File: src/rtl/mem_bus_pkg.sv
// Shared definitions for the memory-bus scheduler.
//   - Region base/limit addresses (inclusive) for SRAM_0, SRAM_1, UART1 and
//     Control_Module.
//   - region_e: region index.
//   - state_e: scheduler FSM states.
//   - CS_*: one-hot bus_cs encodings.
//   - region_cs(): maps a region index to its one-hot select.
package mem_bus_pkg;

   localparam logic [31:0] SRAM0_BASE  = 32'h1000_0000;
   localparam logic [31:0] SRAM0_LIMIT = 32'h13FF_FFFF;
   localparam logic [31:0] SRAM1_BASE  = 32'h1400_0000;
   localparam logic [31:0] SRAM1_LIMIT = 32'h17FF_FFFF;
   localparam logic [31:0] UART1_BASE  = 32'h4802_2000;
   localparam logic [31:0] UART1_LIMIT = 32'h4802_2FFF;
   localparam logic [31:0] CTRL_BASE   = 32'h44E1_0000;
   localparam logic [31:0] CTRL_LIMIT  = 32'h44E1_1FFF;

   typedef enum logic [2:0] {
      REG_SRAM0,
      REG_SRAM1,
      REG_UART1,
      REG_CTRL,
      REG_NONE
   } region_e;

   typedef enum logic [1:0] {
      IDLE,
      ACCESS,
      DONE
   } state_e;

   localparam logic [3:0] CS_NONE  = 4'b0000;
   localparam logic [3:0] CS_SRAM0 = 4'b0001;
   localparam logic [3:0] CS_SRAM1 = 4'b0010;
   localparam logic [3:0] CS_UART1 = 4'b0100;
   localparam logic [3:0] CS_CTRL  = 4'b1000;

   function automatic logic [3:0] region_cs(input region_e r);
      case (r)
         REG_SRAM0: return CS_SRAM0;
         REG_SRAM1: return CS_SRAM1;
         REG_UART1: return CS_UART1;
         REG_CTRL:  return CS_CTRL;
         default:   return CS_NONE;
      endcase
   endfunction

endpackage

File: src/rtl/mem_region_decode.sv
// Combinational address decoder for the memory-mapped bus.
//   addr : address to decode (ADDR_W bits, compared zero-extended)
//   sel  : one-hot select [0]=SRAM_0 [1]=SRAM_1 [2]=UART1 [3]=Control_Module
//   hit  : high when addr falls in any mapped region
module mem_region_decode
   import mem_bus_pkg::*;
#(
   parameter int ADDR_W = 32
) (
   input  logic [ADDR_W-1:0] addr,
   output logic [3:0]        sel,
   output logic              hit
);

   // Widen so the 32-bit map compares correctly for any ADDR_W up to 64;
   // upper address bits above 31 must be zero to hit a region.
   logic [63:0] a;
   region_e     region;

   assign a = 64'(addr);

   always_comb begin
      region = REG_NONE;
      if (a >= 64'(SRAM0_BASE) && a <= 64'(SRAM0_LIMIT))
         region = REG_SRAM0;
      else if (a >= 64'(SRAM1_BASE) && a <= 64'(SRAM1_LIMIT))
         region = REG_SRAM1;
      else if (a >= 64'(UART1_BASE) && a <= 64'(UART1_LIMIT))
         region = REG_UART1;
      else if (a >= 64'(CTRL_BASE) && a <= 64'(CTRL_LIMIT))
         region = REG_CTRL;
      sel = region_cs(region);
      hit = (region != REG_NONE);
   end

endmodule

File: src/rtl/mem_bus_scheduler.sv
// Two-master round-robin scheduler for the SRAM_0/SRAM_1/UART1/Control_Module
// bus. Each access goes IDLE -> ACCESS (WAIT+1 cycles) -> DONE; unmapped
// addresses go IDLE -> DONE with err.
//   clk, RESET          : clock, synchronous active-high reset
//   req/addr0/addr1/wr/wdata0/wdata1 : master requests (req held until done)
//   gnt, done, err, rdata : per-master grant, completion, error, read data
//   bus_addr/bus_wdata/bus_we/bus_cs/bus_rdata : slave-side bus
// Optional build macro MEM_BUS_ERR_LOG_EN adds err_irq/err_addr/err_clr, a
// sticky log of the first unmapped access since the last clear.
module mem_bus_scheduler
   import mem_bus_pkg::*;
#(
   parameter int ADDR_W    = 32,
   parameter int DATA_W    = 16,
   parameter int SRAM_WAIT = 1,
   parameter int IO_WAIT   = 3
) (
   input  logic              clk,
   input  logic              RESET,
   input  logic [1:0]        req,
   input  logic [ADDR_W-1:0] addr0,
   input  logic [ADDR_W-1:0] addr1,
   input  logic [1:0]        wr,
   input  logic [DATA_W-1:0] wdata0,
   input  logic [DATA_W-1:0] wdata1,
   output logic [1:0]        gnt,
   output logic [1:0]        done,
   output logic [1:0]        err,
   output logic [DATA_W-1:0] rdata,
   output logic [ADDR_W-1:0] bus_addr,
   output logic [DATA_W-1:0] bus_wdata,
   output logic              bus_we,
   output logic [3:0]        bus_cs,
   input  logic [DATA_W-1:0] bus_rdata
`ifdef MEM_BUS_ERR_LOG_EN
   ,
   output logic              err_irq,
   output logic [ADDR_W-1:0] err_addr,
   input  logic              err_clr
`endif
);

   generate
      if (SRAM_WAIT < 0 || SRAM_WAIT > 15 || IO_WAIT < 0 || IO_WAIT > 15) begin : g_bad_wait
         $error("mem_bus_scheduler: SRAM_WAIT/IO_WAIT must be in 0..15");
      end
   endgenerate

   localparam logic [3:0] SRAM_W4 = 4'(SRAM_WAIT);
   localparam logic [3:0] IO_W4   = 4'(IO_WAIT);

   state_e            state, state_nxt;
   logic              owner;      // master currently being served
   logic              last;       // master granted most recently
   logic              wr_q;
   logic              hit_q;
   logic [3:0]        cs_q;
   logic [3:0]        cnt;
   logic              win;
   logic [ADDR_W-1:0] sel_addr;
   logic [3:0]        dec_sel;
   logic              dec_hit;
   logic [3:0]        wait_ld;
   logic [1:0]        gvec;

   // Contention goes to the master not granted last; a lone request wins.
   assign win      = (req == 2'b11) ? ~last : req[1];
   assign sel_addr = win ? addr1 : addr0;
   assign wait_ld  = (dec_sel[0] | dec_sel[1]) ? SRAM_W4 : IO_W4;
   assign gvec     = owner ? 2'b10 : 2'b01;

   mem_region_decode #(.ADDR_W(ADDR_W)) u_decode (
      .addr (sel_addr),
      .sel  (dec_sel),
      .hit  (dec_hit)
   );

   always_ff @(posedge clk) begin
      if (RESET) begin
         state     <= IDLE;
         last      <= 1'b1;
         owner     <= 1'b0;
         cnt       <= 4'd0;
         wr_q      <= 1'b0;
         hit_q     <= 1'b0;
         cs_q      <= CS_NONE;
         bus_addr  <= '0;
         bus_wdata <= '0;
         rdata     <= '0;
      end else begin
         state <= state_nxt;
         case (state)
            IDLE: begin
               if (|req) begin
                  owner     <= win;
                  bus_addr  <= sel_addr;
                  bus_wdata <= win ? wdata1 : wdata0;
                  wr_q      <= wr[win];
                  cs_q      <= dec_sel;
                  hit_q     <= dec_hit;
                  cnt       <= wait_ld;
                  if (!dec_hit)
                     rdata <= '0;
               end
            end
            ACCESS: begin
               // Last ACCESS cycle: capture read data; writes leave rdata alone.
               if (cnt == 4'd0) begin
                  if (!wr_q)
                     rdata <= bus_rdata;
               end else begin
                  cnt <= cnt - 4'd1;
               end
            end
            DONE:    last <= owner;
            default: ;
         endcase
      end
   end

   always_comb begin
      state_nxt = state;
      gnt       = 2'b00;
      done      = 2'b00;
      err       = 2'b00;
      bus_cs    = CS_NONE;
      bus_we    = 1'b0;
      case (state)
         IDLE: begin
            if (|req)
               state_nxt = dec_hit ? ACCESS : DONE;
         end
         ACCESS: begin
            gnt    = gvec;
            bus_cs = cs_q;
            bus_we = wr_q;
            if (cnt == 4'd0)
               state_nxt = DONE;
         end
         DONE: begin
            gnt       = gvec;
            done      = gvec;
            err       = hit_q ? 2'b00 : gvec;
            state_nxt = IDLE;
         end
         default: state_nxt = IDLE;
      endcase
   end

`ifdef MEM_BUS_ERR_LOG_EN
   logic err_set;
   assign err_set = (state == IDLE) && (|req) && !dec_hit;

   // A set in the same cycle as a clear wins and records the new address.
   always_ff @(posedge clk) begin
      if (RESET) begin
         err_irq  <= 1'b0;
         err_addr <= '0;
      end else if (err_set) begin
         err_irq <= 1'b1;
         if (!err_irq || err_clr)
            err_addr <= sel_addr;
      end else if (err_clr) begin
         err_irq  <= 1'b0;
         err_addr <= '0;
      end
   end
`endif

endmodule

File: config.mk
export PLATFORM = asap7
export DESIGN_NAME = mem_bus_scheduler
export DESIGN_NICKNAME = d
export VERILOG_FILES = /design/src/rtl/mem_bus_pkg.sv /design/src/rtl/mem_region_decode.sv /design/src/rtl/mem_bus_scheduler.sv
export SDC_FILE = /design/constraint.sdc
export NUM_CORES = 1
export LEC_CHECK = 0
export BUFFER_PORTS_ARGS = -buffer_cell BUFx2_ASAP7_75t_R
export CORE_MARGIN = 2
export CORE_UTILIZATION = 47
export CORNER = WC
export CTS_BUF_LIST = BUFx16f_ASAP7_75t_R
export CTS_CLUSTER_DIAMETER = 15
export CTS_CLUSTER_SIZE = 30
export DETAILED_ROUTE_END_ITERATION = 7
export PLACE_DENSITY = 0.77
export REMOVE_ABC_BUFFERS = 1
export SLEW_MARGIN = 5
export SYNTH_ARGS = -nofsm -noshare
export SYNTH_HDL_FRONTEND = slang
export SYNTH_SLANG_ARGS = --single-unit
File: constraint.sdc
# times in ps, capacitances in fF
create_clock -name clk -period 1200 [get_ports clk]
set_input_delay 300 -clock clk [delete_from_list [all_inputs] [get_ports clk]]
set_output_delay 300 -clock clk [all_outputs]
set_load 1 [all_outputs]
=== Word-level counts from Yosys, hierarchy flattened ===
Index checks and enable logic that the tools add are counted.

* Add/sub/neg operators: 1
* Multiply operators: 0
* Div/mod/pow operators: 0
* $lt $le $gt $ge: 9
* Equality and inequality tests: 12
* Shift-type cells: 0
* Mux-type cells: 30
* Bitwise gates (word level): 2
* Reductions and logical operators: 14

{| class="wikitable"
|+ Operators with widths
! cell !! number
|-
| $mux W16 || 5
|-
| $ge A32 B29 Y1 const B || 2
|-
| $ge A32 B31 Y1 const B || 2
|-
| $le A32 B29 Y1 const B || 2
|-
| $le A32 B31 Y1 const B || 2
|-
| $mux W32 || 1
|-
| $pmux W16 S2 || 1
|-
| $mux W2 || 9
|-
| $pmux W4 S4 || 1
|-
| $mux W3 || 4
|-
| $mux W4 || 3
|-
| $ne A2 B2 Y1 const B || 5
|-
| $pmux W4 S2 || 1
|-
| $eq A3 B2 Y1 const B || 2
|-
| $reduce_and A5 Y1 || 1
|-
| $eq A2 B2 Y1 const B || 2
|-
| $logic_and A1 B1 Y1 || 4
|-
| $logic_not A4 Y1 || 1
|-
| $mux W1 || 4
|-
| $pmux W2 S2 || 1
|-
| $reduce_and A2 Y1 || 2
|-
| $reduce_or A2 Y1 || 2
|-
| $sub A4 B1 Y4 const B || 1
|-
| $eq A3 B1 Y1 const B || 1
|-
| 9 further kinds || 9
|}

* Register bits: 78
* Latch bits: 0
* Bits in writable memories: 0
* ROM bits: 0
* Input port bits: 118
* Output and inout port bits: 75
* Logic and storage cells: 78
* Memories kept: 0

=== Depth between registers and ports, before layout ===
Gate-level depths: netlist (run 1).

* Depth after elaboration: 15
* Gate-level depth with buffers: 9
* Mapped depth without buffers: 7

=== Modules after synthesis ===
Synthesis (run 1) repeated with hierarchy kept, for this count alone.

* Cell total of the unflattened synthesis: 546
* Area total of the unflattened synthesis: 65.129 sq um

{| class="wikitable"
|+ By module, submodules not included
! module !! times used !! cells an instance !! area an instance (sq um) !! sequential area each (sq um)
|-
| mem_bus_scheduler || 1 || 525 || 63.117 || 22.745
|-
| mem_region_decode || 1 || 21 || 2.012 || 0.000
|}

=== Worst setup path after synthesis (run 1) ===
Ideal clock, no wire load.

* Path type: input -> register
* From: input req[1]
* To: register rdata[11]
* Library setup time: 7.9 ps
* Arrival time: 669.9 ps
* Required time: 1192.1 ps
* Path slack: 522.2 ps
* Stages: 9
* Buffers on the path: 2
* Cell sequence: INVx3 -> AO21x2 -> BUFx6f -> AO21x1 -> OA211x2 -> OR3x1 -> AO21x2 -> OA211x2 -> BUFx6f

* Cells in the longest elaborated chain, start to end: 12
* Elaborated cells between the ends (all ways): 24
* Those cells by class: order compare (8); eq/ne (4); mux (6); reduce/logical (6)

{| class="wikitable"
|+ Ends and longest elaborated chain
! what !! RTL line !! source
|-
| start, declared || mem_bus_scheduler.sv:20 || <nowiki>input logic [1:0] req,</nowiki>
|-
| $eq A2 B2 Y1 || mem_bus_scheduler.sv:67 || <nowiki>assign win = (req == 2'b11) ? ~last : req[1];</nowiki>
|-
| $mux W1 || mem_bus_scheduler.sv:67 ||
|-
| $mux W32 || mem_bus_scheduler.sv:68 || <nowiki>assign sel_addr = win ? addr1 : addr0;</nowiki>
|-
| $ge A32 B31 Y1 / $le A32 B31 Y1 (equally long branches) || mem_region_decode.sv:30 || <nowiki>else if (a >= 64'(CTRL_BASE) && a <= 64'(CTRL_LIMIT))</nowiki>
|-
| $logic_and A1 B1 Y1 || mem_region_decode.sv:30 ||
|-
| $mux W3 || mem_region_decode.sv:30 ||
|-
| $mux W3 || mem_region_decode.sv:28 || <nowiki>else if (a >= 64'(UART1_BASE) && a <= 64'(UART1_LIMIT))</nowiki>
|-
| $mux W3 || mem_region_decode.sv:26 || <nowiki>else if (a >= 64'(SRAM1_BASE) && a <= 64'(SRAM1_LIMIT))</nowiki>
|-
| $mux W3 || mem_region_decode.sv:24 || <nowiki>if (a >= 64'(SRAM0_BASE) && a <= 64'(SRAM0_LIMIT))</nowiki>
|-
| $ne A3 B3 Y1 || mem_region_decode.sv:33 || <nowiki>hit = (region != REG_NONE);</nowiki>
|-
| $ne A2 B2 Y1 (no source line) || n/a ||
|-
| $reduce_and A5 Y1 (no source line) (*) || n/a ||
|-
| end signal, assigned || mem_bus_scheduler.sv:110 || <nowiki>rdata <= bus_rdata;</nowiki>
|-
| end, declared || mem_bus_scheduler.sv:29 || <nowiki>output logic [DATA_W-1:0] rdata,</nowiki>
|}

Mark *: on every way between the ends. The rest lies on a longest branch, timed or not.
A chain may end at the register's enable or synchronous reset.

=== Final worst setup path (run 1) ===
* From: input req[0]
* To: register rdata[12]

Same word-level chain as after synthesis.

==> results by group, run 1 <==
Synthesis
  – Largest family of logic cells by synthesized area: simple AND/OR/NAND/NOR gates
  – Largest area contributor in the netlist: DFFHQNx1
  – Synth top area cells: DFFHQNx1, OA211x2, BUFx2
  – Adder-cell area share of the yosys netlist: 0
  – Syn Area/Cell: 0.112 µm²
  – Yosys warning count: 1
  – Simple-Gate Fraction of Synth Area: 0.246
  – Top cell type's share of synthesized area: 0.344
  – Synthesized area: 66.2 µm²
  – FF+latch count, synth: between 70 and 80
  – Register area share after synthesis: 0.344
  – Post-synthesis cell type count: 26
  – Synthesized instance count: 593
  – Post-synthesis compound-gate area fraction: 0.241
  – Xor and xnor fraction of the mapped netlist area: 0

STA
  – Final setup violating endpoints: 0
  – Slew @ Worst Pin: about 330 ps
  – Max Slew Vio Count: 22
  – RSZ-0062 raised after global routing: false
  – Setup TNS: 0 ps
  – Fin crit share: 0.655
  – Clk_skew: 5.41 ps
  – Slew HR: -0.0268
  – Hold WS: 90.7 ps
  – Final Hold Viols: 0
  – Fin crit period: 785 ps
  – Achievable Freq: around 1.3 GHz

Route
  – M4 WL: 210 µm
  – DRC errors left: 0
  – M3 wire len: 682 µm
  – DR vias/cell: 6.63
  – Initial detailed-routing violation count: ~180
  – Wire per inst: 2.13 µm
  – Drt first pass iters: 4
  – WL M2: roughly 600 µm
  – Via count: 5289
  – Drt total wl: 1700 µm
  – Antenna-violating nets left: 0

Cells and area
  – Final cell count without fillers: 798
  – Layout Nets: about 830
  – Area delta synth->final: 19.9%
  – Final instance area: 79.3 µm²
  – Share of cells above drive strength 1: 0.486
  – Antenna diode count: 0

CTS
  – Post-CTS setup buffer count: 0
  – CTS clk-pin slew, worst paths: 16 ps
  – Latest clock arrival within the worst-skew pair: 66 ps
  – CTS Sinks: 78
  – CTS Buf Count: 9
  – Cts hold-fix bufs: 0
  – Post-CTS sizing: 0
  – H-tree Lvls: 3
  – Max Root-Sink Buffers: 2
  – CTS tree: done
  – Clk root buf: BUFx16f

Placement
  – Placed insts: 782
  – GPL Wtd Cong: 0.585
  – I/O Buffers: 192
  – DP Wirelength: 1330 µm
  – Placed cell area: 75.7 µm²

Floorplan
  – Core Area: 137 µm²
  – Rows: 43
  – I/O Pins: ~190
  – Chip Height: 15.9 µm
  – Initial Util: 0.484
  – Die area: 252 µm²
  – Die W: around 16 µm

Setup path
  – Critical path fanouts, max: 52
  – Reg2Reg Setup Slack: ~610 ps
  – CP bufs+invs: 2
  – WP data arrival: 838 ps
  – Crit-path slowest cell: OA21x2
  – CP required: 1252 ps
  – Worst path most repeated cell: OA211x2
  – FF-to-FF End: rdata[6]
  – Worst setup SP type: input port
  – Max incr delay on CP: 118 ps
  – R2r worst-path depth: 8
  – Critical path depth in cells: 8
  – Crit path max-delay family: compound AO/OA/AOI/OAI gates
  – Critical Path End Type: flip-flop
  – Setup CP Type: in -> reg
  – Worst setup path start: req[0]
  – Critical-path cell list: BUFx2 > INVx1 > OA21x2 > AND5x1 > OA211x2 > OR3x1 > AO21x2 > OA211x2
  – FF-to-FF Start: state[0]
  – Worst setup path endpoint: rdata[12]

Power
  – Leakage power: ~1000 nW
  – Final total power: 0.000179 W
  – Worst VDD drop: 1.15 mV
  – Power Dens Cells: 2260 nW/µm²

Global routing
  – GRT Overall Usage: 0.0786
  – Vias in the first global route: approximately 4900
  – First-pass GRT wire length: 2510 µm
  – Largest net degree at the start of global routing: between 90 and 100
  – Remaining Overflow, GRT: 0

Flow run
  – Max_cap viols: 0

Status
  – Failing checks: max-slew violations
  – Status: finished, violations left

Min path
  – Worst Hold Class: reg -> reg
metal layers:
metal,share of wire,vias to the layer above,track usage
M6,0,0,0
M2,0.35,2681,0.168
M7,0,-,0
M1,-,2118,-
M3,0.40,348,0.134
M5,0.12,0,0.0550
M4,0.12,142,0.0335
layout by cell type, fill, tap and decap left out:
master    synthesis  layout
AND2x2           57      57
AO22x1            1       1
AND5x1            3       3
AO32x1            2       2
AND3x1           27      27
AOI211x1          6       6
OR2x2             2       2
AND4x1            3       3
OA21x2            7       7
AO21x2            2       2
AOI21x1           3       3
INVx1            86      85
INVx5             0       1
INVx2             1       6
OA22x2            1       1
OR4x1             6       6
INVx3             1       2
NAND3x1           1       1
BUFx5             0       1
OA211x2          62      62
OR3x1             9       9
AO21x1           67      67
NOR2x1           25      25
DFFHQNx1         78      78
BUFx16f           0      10
BUFx2            84     195
NAND2x1          50      50
cell type report:
type                            count  area (µm²)
Multi-Input combinational cell    334        32.2
Sequential cell                    78        22.7
Timing Repair Buffer              196        14.3
Tap cell                           86        2.51
Inverter                           88        3.91
Fill cell                         773        57.3
Clock buffer                       10        3.21
Clock inverter                      6       0.408
sequential cells by signal, summed over array words and instances, names as in the netlist, 2 cells and up:
| register | count |
|---|---|
| bus_addr | 32 |
| bus_wdata | 16 |
| cnt | 4 |
| rdata | 16 |
| cs_q | 4 |
| state | 2 |
cell usage after synthesis:
master,number
INVx1,86
BUFx2,84
DFFHQNx1,78
AO21x1,67
OA211x2,62
AND2x2,57
NAND2x1,50
AND3x1,27
NOR2x1,25
OR3x1,9
BUFx6f,7
OA21x2,7
AOI211x1,6
OR4x1,6
AND4x1,3
AND5x1,3
AOI21x1,3
AO21x2,2
AO32x1,2
BUFx3,2
OR2x2,2
AO22x1,1
INVx2,1
INVx3,1
NAND3x1,1
OA22x2,1
worst reg2reg max path, delay by kind of cell (launching register included):
kind	cells	stage delay (ps)
compound gates	2	102
simple gates	4	203
flops	1	111
buf+inv	2	169
cells by family after synthesis:
| group | Yosys count |
|---|---|
| flops | 78 |
| simple gates | 183 |
| compound gates | 151 |
| buf+inv | 181 |
worst min-delay path by stage:
stage | cells after the start | end | slack [ps] | start
floorplan | 1 | bus_addr[26] | 82 | bus_addr[26]
global placement | 2 | cnt[3] | 92 | cnt[3]
detailed placement | 1 | bus_addr[26] | 88 | bus_addr[26]
CTS | 1 | bus_addr[26] | 90 | bus_addr[26]
global route | 1 | bus_addr[26] | 93 | bus_addr[26]
finish | 1 | bus_addr[26] | 91 | bus_addr[26]
per-stage QoR:
stage,util,setup WS [ps]
final,0.580,415
after global routing,0.580,396
after CTS,0.580,422
after detailed placement,0.554,356
after global placement,0.554,372
after floorplan,-,133
where the power goes:
part / switching, W / total [W] / internal, W / leakage [nW]
combinational: 0.0000160 / 0.0000368 / 0.0000201 / 725
clock: 0.0000258 / 0.0000718 / 0.0000459 / 76.4
sequential: 0.00000332 / 0.0000706 / 0.0000670 / 215
total: 0.0000451 / 0.000179 / 0.000133 / 1020
No activity file was read; power rests on OpenSTA's default activity.
==> run 2, diff against run 1 <==
- clock period: 1200 -> 762 ps (I/O delays scaled with it)
==> run 2 against run 1 <==
The flow now finishes without violations. Sequential share of layout area is essentially flat. Die area is the same. Via count grew 0.68%. Largest cell class unchanged. Critical endpoint is now rdata[11]. Combinational power grew 56%. Worst hold slack lost 3.9 ps. Flip-flop and latch count is the same.
==> results by group, run 2 (synthesis results as in run 1) <==
Status
  – Status: finished, final reports clean

Route
  – Via count: 5325 (+0.68%)
  – M3 wire len: 693 µm (+1.6%)
  – Drt first pass iters: 3 (-1)
  – DR vias/cell: 6.66 (+0.43%)
  – Initial detailed-routing violation count: 146 (-18%)
  – Drt total wl: 1690 µm (-0.35%)
  – Antenna-violating nets left: 0 (unchanged)
  – Wire per inst: 2.11 µm (-0.60%)
  – M4 WL: 219 µm (+4.3%)
  – WL M2: 594 µm (-0.17%)
  – DRC errors left: 0 (unchanged)

Floorplan
  – Die W: 15.9 µm (unchanged)
  – Chip Height: 15.9 µm (unchanged)
  – Rows: 43 (unchanged)
  – Core Area: 137 µm² (unchanged)
  – Die area: 252 µm² (unchanged)
  – Initial Util: 0.484 (unchanged)
  – I/O Pins: 193 (unchanged)

STA
  – Final Hold Viols: 0 (unchanged)
  – Max Slew Vio Count: 0 (-100%)
  – Clk_skew: 5.43 ps (+0.0187 ps)
  – Slew HR: 0.119 (+0.146)
  – Achievable Freq: 1.67 GHz
  – Fin crit period: 598 ps
  – Slew @ Worst Pin: 282 ps (-46.6 ps)
  – Final setup violating endpoints: 0 (unchanged)
  – RSZ-0062 raised after global routing: false
  – Fin crit share: 0.784

Setup path
  – Worst setup SP type: input port
  – Critical Path End Type: flip-flop
  – Critical-path cell list: BUFx2 > INVx1 > OA21x2 > OR4x1 > AOI211x1 > OR3x1 > AO21x2 > OA211x2
  – Setup CP Type: in -> reg
  – Reg2Reg Setup Slack: 180 ps (-425 ps)
  – WP data arrival: 649 ps (-189 ps)
  – CP required: 813 ps (-439 ps)
  – Max incr delay on CP: 87 ps (-31 ps)
  – Critical path fanouts, max: 25 (-52%)
  – Crit-path slowest cell: OA21x2
  – R2r worst-path depth: 7 (-1)

CTS
  – H-tree Lvls: 3 (unchanged)
  – Post-CTS sizing: 0 (unchanged)
  – Post-CTS setup buffer count: 0 (unchanged)
  – Max Root-Sink Buffers: 2 (unchanged)
  – CTS Buf Count: 9 (unchanged)
  – CTS clk-pin slew, worst paths: 15 ps (about the same)
  – Cts hold-fix bufs: 0 (unchanged)
  – Latest clock arrival within the worst-skew pair: 66 ps (about the same)
  – CTS tree: done
  – CTS Sinks: 78 (unchanged)
  – Clk root buf: BUFx16f

Placement
  – I/O Buffers: 192 (unchanged)
  – DP Wirelength: 1340 µm (+1.1%)
  – GPL Wtd Cong: 0.571 (-2.4%)

Global routing
  – Largest net degree at the start of global routing: 61 (-38%)
  – First-pass GRT wire length: 2510 µm (-0.12%)
  – Vias in the first global route: 4832 (-1.4%)
  – Remaining Overflow, GRT: 0 (unchanged)
  – GRT Overall Usage: 0.0783 (-0.000298)

Power
  – NetSw: 0.0000675 W (+50%)
  – Sw Ratio: 0.251 (-0.00132)
  – P_int: 0.000201 W (+51%)
  – Final total power: 0.000270 W (+50%)
  – Flop pwr share: 0.411 (+0.017)
  – Clock Power Share: 0.377 (-0.024)
  – Comb pwr share: 0.212 (+0.007)
  – Power Dens Cells: 3400 nW/µm² (+51%)
  – Worst VDD drop: 1.61 mV (+40%)
  – Leakage power: 1010 nW (-0.44%)

Flow run
  – Max_cap viols: 0 (unchanged)

Cells and area
  – Area delta synth->final: 19.7%
  – Share of cells above drive strength 1: 0.485 (-0.00136)
  – Layout Nets: 829 (+0.48%)
  – Top flop regs: bus_addr x32, bus_wdata x16, rdata x16
  – Top reg by flops: bus_addr
  – Commonest cells after routing, fill and taps aside: BUFx2, INVx1, DFFHQNx1
  – Max reg flops: 32 (unchanged)
  – Core Util, Final: 0.579 (-0.000960)
  – Commonest non-fill, non-tap cell in the layout: BUFx2
  – Antenna diode count: 0 (unchanged)

Min path
  – Hold-critical path depth: 1 (unchanged)
  – Worst Hold Class: reg -> reg
[run 2: cell types whose count changed in the layout (fill, tap and decap cells not counted), sizes merged]
cell | previous run | this run
BUF | 206 | 209
INV | 94 | 93
[run 2: path summary, 6_finish.rpt]
check               startpoint      endpoint
setup reg to reg      state[0]     rdata[14]
hold reg to reg   bus_addr[26]  bus_addr[26]
hold / removal    bus_addr[26]  bus_addr[26]
setup / recovery        req[0]     rdata[11]
[run 2: metrics by stage]
step / cells / setup TNS [ps] / cell area, µm² / hold slack, ps / setup slack [ps]
after floorplan: 500 / -11004 / 58.9 / 81.8 / -195
after CTS: 800 / 0 / 79.2 / 87.6 / 167
after global routing: 800 / 0 / 79.2 / 93.8 / 145
after global placement: 786 / 0 / 76.0 / 87.1 / 113
final: 800 / 0 / 79.2 / 86.9 / 164
after detailed placement: 786 / 0 / 76.0 / 85.9 / 104
[run 2: cell type report]
class | instances | area, µm²
timing repair buffer | 200 | 14.7
inverter | 88 | 3.91
sequential | 78 | 22.7
clock inverter | 5 | 0.262
multi-input combinational | 334 | 32.2
tap | 86 | 2.51
fill | 768 | 57.5
clock buffer | 9 | 2.89
[run 2: worst max-delay path, delay by kind of cell]
family	cells	cell delay, ps
AO/OA/AOI/OAI	4	277
AND/OR/NAND/NOR	2	115
buffers and inverters	2	62
[run 2: per-layer routing]
layer  up-vias  share of wire  GRT usage
M1        2124              -          -
M2        2670           0.35      0.165
M3         384           0.41      0.138
M4         145           0.13     0.0387
M5           2           0.11     0.0469
M6           0              0          0
M7           -              0          0
[run 2: power groups by stage]
stage | Clock [W] | Combinational [W] | Sequential (W)
6_report | 0.000102 | 0.0000573 | 0.000111
5_1_grt | 0.000106 | 0.0000606 | 0.000111
4_1_cts | 0.000103 | 0.0000577 | 0.000111
3_5_place_dp | 0 | 0.0000574 | 0.000113
3_3_place_gp | 0 | 0.0000570 | 0.000113
2_1_floorplan | 0 | 0.0000399 | 0.000113
==> run 3, diff against run 2 <==
- clock period: 762 -> 630 ps (I/O delays scaled with it)
==> run 3 against run 2 <==
Clock power up 31%. Die area unchanged. Via count up 1.4%. Largest power group unchanged. Wire length up 2.8%. Global-route usage up 0.20 points. Register-to-register slack worse by 77 ps. Combinational power up 21%.
==> results by group, run 3 (synthesis results as in run 1) <==
Cells and area
  – Commonest non-fill, non-tap cell in the layout: BUFx2
  – Top flop regs: bus_addr x32, bus_wdata x16, rdata x16
  – Core Util, Final: 0.584 (+0.00448)
  – Max reg flops: 32 (unchanged)
  – Share of cells above drive strength 1: 0.490 (+0.00566)
  – Layout Nets: 832 (+0.36%)
  – Commonest cells after routing, fill and taps aside: BUFx2, INVx1, DFFHQNx1
  – Fillers: 772 (+0.52%)
  – Antenna diode count: 0 (unchanged)
  – Top reg by flops: bus_addr
  – Area delta synth->final: 20.6%

STA
  – Slew @ Worst Pin: 170 ps (-112 ps)
  – Final Hold Viols: 0 (unchanged)
  – Clk_skew: 5.57 ps (+0.138 ps)
  – Setup TNS: 0 ps (unchanged)
  – Max Slew Vio Count: 0 (unchanged)
  – Achievable Freq: 1.80 GHz
  – Fin crit share: 0.881
  – Final setup violating endpoints: 0 (unchanged)
  – Slew HR: 0.468 (+0.350)
  – RSZ-0062 raised after global routing: false
  – Fin crit period: 555 ps

Floorplan
  – Die area: 252 µm² (unchanged)
  – Core Area: 137 µm² (unchanged)
  – Initial Util: 0.484 (unchanged)
  – Die W: 15.9 µm (unchanged)
  – Rows: 43 (unchanged)
  – I/O Pins: 193 (unchanged)
  – Chip Height: 15.9 µm (unchanged)

Route
  – Via count: 5398 (+1.4%)
  – Drt total wl: 1740 µm (+2.8%)
  – Drt first pass iters: 4 (+1)
  – DRC errors left: 0 (unchanged)
  – Initial detailed-routing violation count: 155 (+6.2%)
  – Antenna-violating nets left: 0 (unchanged)
  – DR vias/cell: 6.71 (+0.87%)
  – Wire per inst: 2.16 µm (+2.3%)

Global routing
  – Vias in the first global route: 5064 (+4.8%)
  – GRT Overall Usage: 0.0803 (+0.00202)
  – Remaining Overflow, GRT: 0 (unchanged)
  – First-pass GRT wire length: 2580 µm (+2.8%)
  – Largest net degree at the start of global routing: 45 (-26%)

Setup path
  – WP data arrival: 397 ps (-251 ps)
  – Setup CP Type: reg -> out
  – Worst setup path start: state[0]
  – Max incr delay on CP: 112 ps (+25 ps)
  – Crit-path slowest cell: DFFHQNx1
  – Critical-path cell list: INVx1 > BUFx2 > OR3x1 > INVx1 > AND2x2 > BUFx2
  – FF-to-FF Start: last
  – Critical Path End Type: output port
  – CP required: 473 ps (-340 ps)
  – Worst setup SP type: flip-flop
  – Critical path fanouts, max: 7 (-72%)

Power
  – Power Dens Cells: 4220 nW/µm² (+24%)
  – Leakage power: 1030 nW (+1.4%)
  – Worst VDD drop: 2.14 mV (+33%)

Placement
  – I/O Buffers: 192 (unchanged)
  – GPL Wtd Cong: 0.597 (+4.7%)
  – DP Wirelength: 1400 µm (+4.3%)

CTS
  – Cts hold-fix bufs: 0 (unchanged)
  – CTS tree: done
  – Clk root buf: BUFx16f
  – Latest clock arrival within the worst-skew pair: 65 ps (about the same)
  – Max Root-Sink Buffers: 2 (unchanged)
  – CTS Buf Count: 9 (unchanged)
  – CTS clk-pin slew, worst paths: 15 ps (about the same)
  – Post-CTS sizing: 0 (unchanged)
  – H-tree Lvls: 3 (unchanged)
  – CTS Sinks: 78 (unchanged)
  – Post-CTS setup buffer count: 0 (unchanged)

Flow run
  – Max_cap viols: 0 (unchanged)

Min path
  – Worst Hold Class: reg -> reg
  – Worst hold path startpoint: bus_addr[26]

Status
  – Status: finished, final reports clean
[run 3: cell count changes in the layout (fill, tap and decap cells not counted), sizes merged]
cell | previous run | this run
BUF | 209 | 213
[run 3: worst paths after layout]
path / end / cells after the start / slack, ps
setup / recovery: err[0] / 6 / 75
hold / removal: bus_addr[26] / 1 / 94
setup reg to reg: rdata[12] / 7 / 104
hold reg to reg: bus_addr[26] / 1 / 94
[run 3: per-stage QoR]
stage | instance area (µm²) | cells | total power (W) | setup slack [ps] | hold WS, ps
CTS | 79.8 | 804 | 0.000339 | 75.8 | 94.2
detailed placement | 76.3 | 789 | 0.000206 | 28.0 | 92.1
finish | 79.8 | 804 | 0.000337 | 75.1 | 94.4
global placement | 76.3 | 789 | 0.000205 | 37.9 | 91.9
floorplan | 58.9 | 500 | 0.000184 | -294 | 81.8
global route | 79.8 | 804 | 0.000346 | 61.0 | 98.1
[run 3: power breakdown]
group	internal, W	total, W	switching [W]
sequential	0.000128	0.000134	0.00000597
combinational	0.0000376	0.0000696	0.0000312
clock	0.0000866	0.000134	0.0000470
[run 3: layout make-up]
class                           count  area [µm²]  area share
Clock inverter                      5       0.306     0.00384
Sequential cell                    78        22.7       0.285
Multi-Input combinational cell    334        32.2       0.404
Timing Repair Buffer              203        14.9       0.187
Inverter                           88        3.91      0.0490
Clock buffer                       10        3.21      0.0402
Tap cell                           86        2.51      0.0314
[run 3: worst max-delay path, delay by kind of cell (launching register included)]
family	cells	cell delay (ps)
buffers and inverters	4	135
DFF	1	112
and+or+nand+nor	2	83
[run 3: metal layers]
metal	vias up	wire, µm	share of wire	global-route usage
M7	-	0	0	0
M6	0	0	0	0
M4	145	233	0.13	0.0332
M5	0	215	0.12	0.0583
M3	408	705	0.41	0.142
M1	2131	-	-	-
M2	2714	585	0.34	0.165
